[src/rtl/diff_decoder_stream.sv]
// diff_decoder_stream: streaming M-PSK differential decoder.
// Each output symbol is the modulo-2^SYM_BITS phase step from the previous
// symbol in stream order. Lane 0 is differenced against the last lane of the
// previous accepted beat, or against REF_INIT when the beat starts a frame.
// Optional Gray mapping is applied around the subtraction. A single output
// register slice provides valid/ready flow control.
//
// Handshake: a beat transfers on any rising edge where valid && ready. The
// sender holds valid and data stable until that edge. s_ready depends
// combinationally on m_ready, so a stalled slice frees up as soon as the
// sink becomes ready.
module diff_decoder_stream #(
  parameter int SYM_BITS  = 2,
  parameter int LANES     = 2,
  parameter int FRAME_LEN = 4,
  parameter int REF_INIT  = 0,
  parameter int GRAY      = 0
) (
  input  logic                      clk,
  input  logic                      rst,
  input  logic                      s_valid,
  output logic                      s_ready,
  input  logic [LANES*SYM_BITS-1:0] s_data,
  input  logic                      resync,
  output logic                      m_valid,
  input  logic                      m_ready,
  output logic [LANES*SYM_BITS-1:0] m_data,
  output logic                      m_first
);

  localparam int W     = LANES * SYM_BITS;
  localparam int CNT_W = (FRAME_LEN > 1) ? $clog2(FRAME_LEN) : 1;
  localparam logic [CNT_W-1:0] CNT_LAST   = CNT_W'((FRAME_LEN > 0) ? FRAME_LEN - 1 : 0);
  localparam logic [CNT_W-1:0] CNT_RESYNC = CNT_W'((FRAME_LEN == 1) ? 0 : 1);
  localparam logic [SYM_BITS-1:0] REF_RST = SYM_BITS'(REF_INIT);

  function automatic logic [SYM_BITS-1:0] gray2bin(input logic [SYM_BITS-1:0] g);
    logic [SYM_BITS-1:0] b;
    b[SYM_BITS-1] = g[SYM_BITS-1];
    for (int k = SYM_BITS - 2; k >= 0; k--) b[k] = b[k+1] ^ g[k];
    return b;
  endfunction

  function automatic logic [SYM_BITS-1:0] bin2gray(input logic [SYM_BITS-1:0] b);
    return b ^ (b >> 1);
  endfunction

  logic [SYM_BITS-1:0] ref_q, ref_d;
  logic [CNT_W-1:0]    cnt_q, cnt_d;
  logic                fresh_q, fresh_d;
  logic                m_valid_q, m_valid_d;
  logic [W-1:0]        m_data_q, m_data_d;
  logic                m_first_q, m_first_d;

  logic                accept;
  logic                frame_start;
  logic [W-1:0]        dec_data;
  logic [SYM_BITS-1:0] sym_v, nat_v, diff_v, prev_v;

  assign s_ready = !m_valid_q || m_ready;
  assign accept  = s_valid && s_ready;

  // A beat starts a frame after reset, on counter wrap, or on resync.
  assign frame_start = fresh_q || resync || ((FRAME_LEN != 0) && (cnt_q == '0));

  // Per-lane differencing chain; prev_v ends holding the newest natural symbol.
  always_comb begin
    dec_data = '0;
    prev_v   = frame_start ? REF_RST : ref_q;
    sym_v    = '0;
    nat_v    = '0;
    diff_v   = '0;
    for (int i = 0; i < LANES; i++) begin
      sym_v  = s_data[SYM_BITS*i +: SYM_BITS];
      nat_v  = (GRAY != 0) ? gray2bin(sym_v) : sym_v;
      diff_v = nat_v - prev_v;
      dec_data[SYM_BITS*i +: SYM_BITS] = (GRAY != 0) ? bin2gray(diff_v) : diff_v;
      prev_v = nat_v;
    end
  end

  // Reference and frame bookkeeping advance only on an accepted beat.
  always_comb begin
    ref_d   = ref_q;
    cnt_d   = cnt_q;
    fresh_d = fresh_q;
    if (accept) begin
      ref_d   = prev_v;
      fresh_d = 1'b0;
      if (FRAME_LEN != 0) begin
        if (resync)                 cnt_d = CNT_RESYNC;
        else if (cnt_q == CNT_LAST) cnt_d = '0;
        else                        cnt_d = cnt_q + 1'b1;
      end
    end
  end

  // Output slice: load on accept, drain when the sink takes the beat.
  always_comb begin
    m_valid_d = m_valid_q;
    m_data_d  = m_data_q;
    m_first_d = m_first_q;
    if (accept) begin
      m_valid_d = 1'b1;
      m_data_d  = dec_data;
      m_first_d = frame_start;
    end else if (m_ready) begin
      m_valid_d = 1'b0;
    end
  end

  // Decoder state registers.
  always_ff @(posedge clk or posedge rst) begin
    if (rst) begin
      ref_q   <= REF_RST;
      cnt_q   <= '0;
      fresh_q <= 1'b1;
    end else begin
      ref_q   <= ref_d;
      cnt_q   <= cnt_d;
      fresh_q <= fresh_d;
    end
  end

  // Output slice registers.
  always_ff @(posedge clk or posedge rst) begin
    if (rst) begin
      m_valid_q <= 1'b0;
      m_data_q  <= '0;
      m_first_q <= 1'b0;
    end else begin
      m_valid_q <= m_valid_d;
      m_data_q  <= m_data_d;
      m_first_q <= m_first_d;
    end
  end

  assign m_valid = m_valid_q;
  assign m_data  = m_data_q;
  assign m_first = m_first_q;

endmodule

[config.mk]
export PLATFORM = ihp-sg13g2
export DESIGN_NAME = diff_decoder_stream
export DESIGN_NICKNAME = d
export VERILOG_FILES = /design/src/rtl/diff_decoder_stream.sv
export SDC_FILE = /design/constraint.sdc
export NUM_CORES = 1
export LEC_CHECK = 0
export BUFFER_PORTS_ARGS = -buffer_cell sg13g2_buf_4
export CAP_MARGIN = 5
export CORE_AREA = 18 18 81 84
export CTS_CLUSTER_SIZE = 5
export DETAILED_ROUTE_END_ITERATION = 7
export DIE_AREA = 0 0 99 102
export PLACE_DENSITY = 0.54
export SYNTH_ARGS = -nofsm -noshare
export SYNTH_HDL_FRONTEND = slang
export SYNTH_SLANG_ARGS = --single-unit
[constraint.sdc]
create_clock -name clk -period 1 [get_ports clk]
set_clock_uncertainty 0.2 [all_clocks]
set_input_delay 0.05 -clock clk [delete_from_list [all_inputs] [get_ports clk]]
set_output_delay 0.05 -clock clk [all_outputs]
set_load 0.005 [all_outputs]
Yosys cells after proc, flatten, opt, wreduce, memory -nomap -nowiden
Index checks and enable logic that the tools add are counted.
{"block": "totals", "wordCells": 22, "inputBits": 9, "reg_bits": 11, "output_inout_bits": 7}
{"block": "op_classes", "n_eq_ne": 1, "n_reduce_logical": 7, "mux": 5, "n_addsub": 3}
{"cell": "two-way mux 2 bit", "count": 3}
{"cell": "subtractor 2 bit", "count": 2}
{"cell": "logical OR 1 bit", "count": 3}
{"cell": "adder 2 x 1 -> 2 bit (second input constant)", "count": 1}
{"cell": "equality test 2 bit (second input constant)", "count": 1}
{"cell": "logical NOT 2 bit", "count": 1}
{"cell": "two-way mux 1 bit", "count": 2}
{"cell": "nonzero test 2 bit", "count": 1}
{"cell": "logical AND 1 bit", "count": 1}
{"cell": "logical NOT 1 bit", "count": 1}

Longest topological paths before layout
{"block": "logic_depth", "ltp_word": 4, "depth_mapped": 5, "mapped_depth_nobuf": 4}

Worst setup path after synthesis
OpenSTA, ideal clock, no wires.
{"block": "synth_timing", "path_kind": "reg-to-reg", "start": "register m_valid_q (netlist: m_valid)", "end": "register m_first_q (netlist: m_first)", "t_required_ns": 0.678, "setup_time_ns": 0.122, "path_stages_with_launch": 5, "n_path_buf": 1, "setup_slack_ns": 0.105, "arrival_ns": 0.573, "synth_period_minus_slack_ns": 0.895, "cell_sequence": "dfrbpq_1 -> nand2b_2 -> nand2_2 -> buf_8 -> mux2_1"}
{"block": "synth_via", "elab_chain_len": 3}
{"element": "start, declared", "line": "51", "rtl": "logic m_valid_q, m_valid_d;"}
{"element": "start signal, assigned", "line": "132", "rtl": "m_valid_q <= m_valid_d;"}
{"element": "logical NOT 1 bit", "line": "60", "rtl": "assign s_ready = !m_valid_q || m_ready;"}
{"element": "logical OR 1 bit", "line": "60"}
{"element": "named net s_ready", "line": "22", "rtl": "output logic s_ready,"}
{"element": "logical AND 1 bit", "line": "61", "rtl": "assign accept = s_valid && s_ready;"}
{"element": "end signal, assigned", "line": "134", "rtl": "m_first_q <= m_first_d;"}
{"element": "end, declared", "line": "53", "rtl": "logic m_first_q, m_first_d;"}
The timed path passes the listed nets, and every way through them passes these cells.
A chain may end at the register's enable or synchronous reset.

Final worst setup path
{"block": "layout_timing", "start": "register ref_q[0]", "end": "register m_data_q[1] (netlist: m_data[1])"}
{"block": "layout_via", "elab_chain_len": 2}
{"element": "start, declared", "line": "48", "rtl": "logic [SYM_BITS-1:0] ref_q, ref_d;"}
{"element": "start signal, assigned", "line": "119", "rtl": "ref_q <= ref_d;"}
{"element": "two-way mux 2 bit", "line": "69", "rtl": "prev_v = frame_start ? REF_RST : ref_q;"}
{"element": "subtractor 2 bit", "line": "76", "rtl": "diff_v = nat_v - prev_v;"}
{"element": "end signal, assigned", "line": "133", "rtl": "m_data_q <= m_data_d;"}
{"element": "end, declared", "line": "52", "rtl": "logic [W-1:0] m_data_q, m_data_d;"}
No other way between the ends.

==> run metrics <==
vias in the first global route 443; number of CTS-inserted buffers 3; Slew Limit Fails 0; Hold Path Class primary input to register; Crit Path Category register to register; DP HPWL 1300 µm; Post-Syn Area 978 µm²; Tcrit/Tclk final 0.977; GPL Wtd Cong 0.451; count of cell types in the netlist 23; CTS Sinks 11; initial antenna violation count 0; switching pwr 0.000188 W; CTS tree built; Setup TNS 0 ns; NumNets Final 90; max_slew headroom 0.944; Logic pwr share 0.196; antenna-violating nets left 0; worst flop-to-flop path endpoint m_data[1]$_DFFE_PP0P_; largest net degree at the start of global routing 9; DR WL/cell about 21 µm; GRT overflow 0; most common cell after layout, fill and taps aside buf_4; Clk Latency, worst-skew pair 0.17 ns; Pwr Density around 760 nW/µm²; Top delay family on crit path simple AND/OR/NAND/NOR gates; Routed WL 1720 µm; CP Cell Sequence nor2b_1, xnor2_1, or3_1, and3_1; Switching Share 0.180; Worst EP required ~0.85 ns; VDD IR max ~0.0042 V; total chip power 0.00104 W; root buffer cell buf_2; synthesized instance count 51; Reg area around 540 µm²; syn avg cell area 19.2 µm²; final hold vios 3; YS warnings 1; crit-path max FO 3; Die W 99 µm; crit path from ref_q[0]$_DFFE_PP0P_; most frequent cells in the layout buf_4, dfrbpq_1, dlygate4sd3_1; dpl cell area 1200 µm²; max-fanout violation count 0; die area 10100 µm²; CP max stage cell dfrbpq_1; H-Tree Depth 1; GRT Total Usage 0.0252; cell area after layout 1380 µm²; sequential share of power 0.656; IO Count 16; CTS Buffer Depth 2; # fillers 271; Initial Util 0.244; violated checks hold timing; syn_nets 60; Core Box Area around 4000 µm²; Final min period 0.977 ns; DR vias roughly 410; share of layout cells above drive strength 1 0.338; PortBufs 15; tap cells 0; Buf/Inv on CP 0; Area Growth Syn to Fin 40.6%; final hold slack -0.148 ns; critical path depth 4; drt first pass iters 5; Clock transition at path regs 0.07 ns; max incr delay on CP 0.21 ns; crit path DAT slightly above 0.8 ns; # diodes 0; Reg-to-Reg Start ref_q[0]$_DFFE_PP0P_; path depth of the worst reg2reg path 4; Multi-input gate area ~410 µm²; Final Core Density 0.343; register area share after synthesis 0.551; setup violators final 0; vias per cell ~5.2; register bit total from synthesis 11; R2R setup slack 0.02 ns; leakage power 172 nW; fmax 1.02 GHz; Critical Path End m_data[1]$_DFFE_PP0P_; Rows 17; Critical Path End Type register; first-pass GRT wire length 2710 µm; Pint roughly 0.00086 W; number of DRC markers in iteration 0 27; Hold-fix buffers, CTS 6; Max Cap Viol 0; Worst Max-Slew Pin Slew 0.140 ns; DRC 0; Clock power frac 0.148; Worst Setup Start Kind register; RSZ-0062 raised after global routing false; die height 102 µm; run status complete, but fails checks
## cell families after synthesis
logic type | Yosys count | synth area share
AOI/OAI and AO/OA | 5 | 0.0482
xor gates and xnor gates | 5 | 0.0742
buffers and inverters | 4 | 0.0408
DFF | 11 | 0.551
muxes | 4 | 0.0761
and+or+nand+nor | 22 | 0.210
## power by group through the flow
stage	sequential (W)	combinational, W	clock (W)
4_1_cts	0.000686	0.000199	0.000156
3_5_place_dp	0.000695	0.000182	0
6_report	0.000685	0.000205	0.000155
5_1_grt	0.000690	0.000225	0.000178
2_1_floorplan	0.000690	0.0000938	0
3_3_place_gp	0.000695	0.000183	0
## synth_stat cells (all sizes together)
| cell | count | area share |
|---|---|---|
| nor3 | 1 | 0.0093 |
| xor2 | 2 | 0.030 |
| a21oi | 1 | 0.0093 |
| nand2b | 3 | 0.033 |
| inv | 3 | 0.017 |
| or3 | 1 | 0.013 |
| mux2 | 4 | 0.076 |
| nand2 | 6 | 0.048 |
| or2 | 2 | 0.020 |
| xnor2 | 3 | 0.045 |
| and3 | 1 | 0.013 |
| nand3 | 2 | 0.019 |
| dfrbpq | 11 | 0.55 |
| buf | 1 | 0.024 |
| and2 | 1 | 0.0093 |
| nor2b | 4 | 0.037 |
| a22oi | 1 | 0.011 |
| nor2 | 1 | 0.0074 |
| o21ai | 3 | 0.028 |
## flip-flops by register name (all words and copies together) (netlist names)
register / count
cnt_q: 2
fresh_q: 1
m_data: 4
m_first: 1
m_valid: 1
ref_q: 2
## worst min-delay path by stage
stage,from,endpoint,slack [ns],depth (start not counted)
after floorplan,s_valid,m_valid$_DFFE_PP0P_,-0.05,1
after global placement,s_valid,m_valid$_DFFE_PP0P_,0.03,2
after detailed placement,s_valid,m_valid$_DFFE_PP0P_,0.04,2
after CTS,s_valid,m_valid$_DFFE_PP0P_,-0.15,2
after global routing,s_valid,m_valid$_DFFE_PP0P_,-0.15,2
final,s_valid,m_valid$_DFFE_PP0P_,-0.15,2
## through the flow
| stage | hold WS (ns) | setup WS [ns] | std cells |
|---|---|---|---|
| detailed placement | 0.0356 | 0.0274 | 68 |
| finish | -0.148 | 0.0227 | 80 |
| global placement | 0.0293 | 0.0377 | 68 |
| CTS | -0.145 | 0.00828 | 78 |
| floorplan | -0.0532 | 0.105 | 51 |
| global route | -0.153 | 0.00495 | 80 |
## routing by layer
layer   vias up  global-route usage  routed length, µm
Metal1      235                   -                  -
Metal2      173              0.0569                934
Metal3        6              0.0450                765
Metal4        0                   0                 17
Metal5        -                   0                  0
## cell type report
type	count	area share
Inverter	3	0.0119
Multi-Input combinational cell	36	0.301
Sequential cell	11	0.392
Clock inverter	1	0.00396
Clock buffer	3	0.0198
Timing Repair Buffer	26	0.272
## repair_timing
action	in CTS	in global routing
endpoints found under the hold margin	13	4
endpoints found under the setup margin	0	5
setup buffers	0	2
gates resized for setup	0	6
Note: power is estimated with default switching activity, not from simulation.
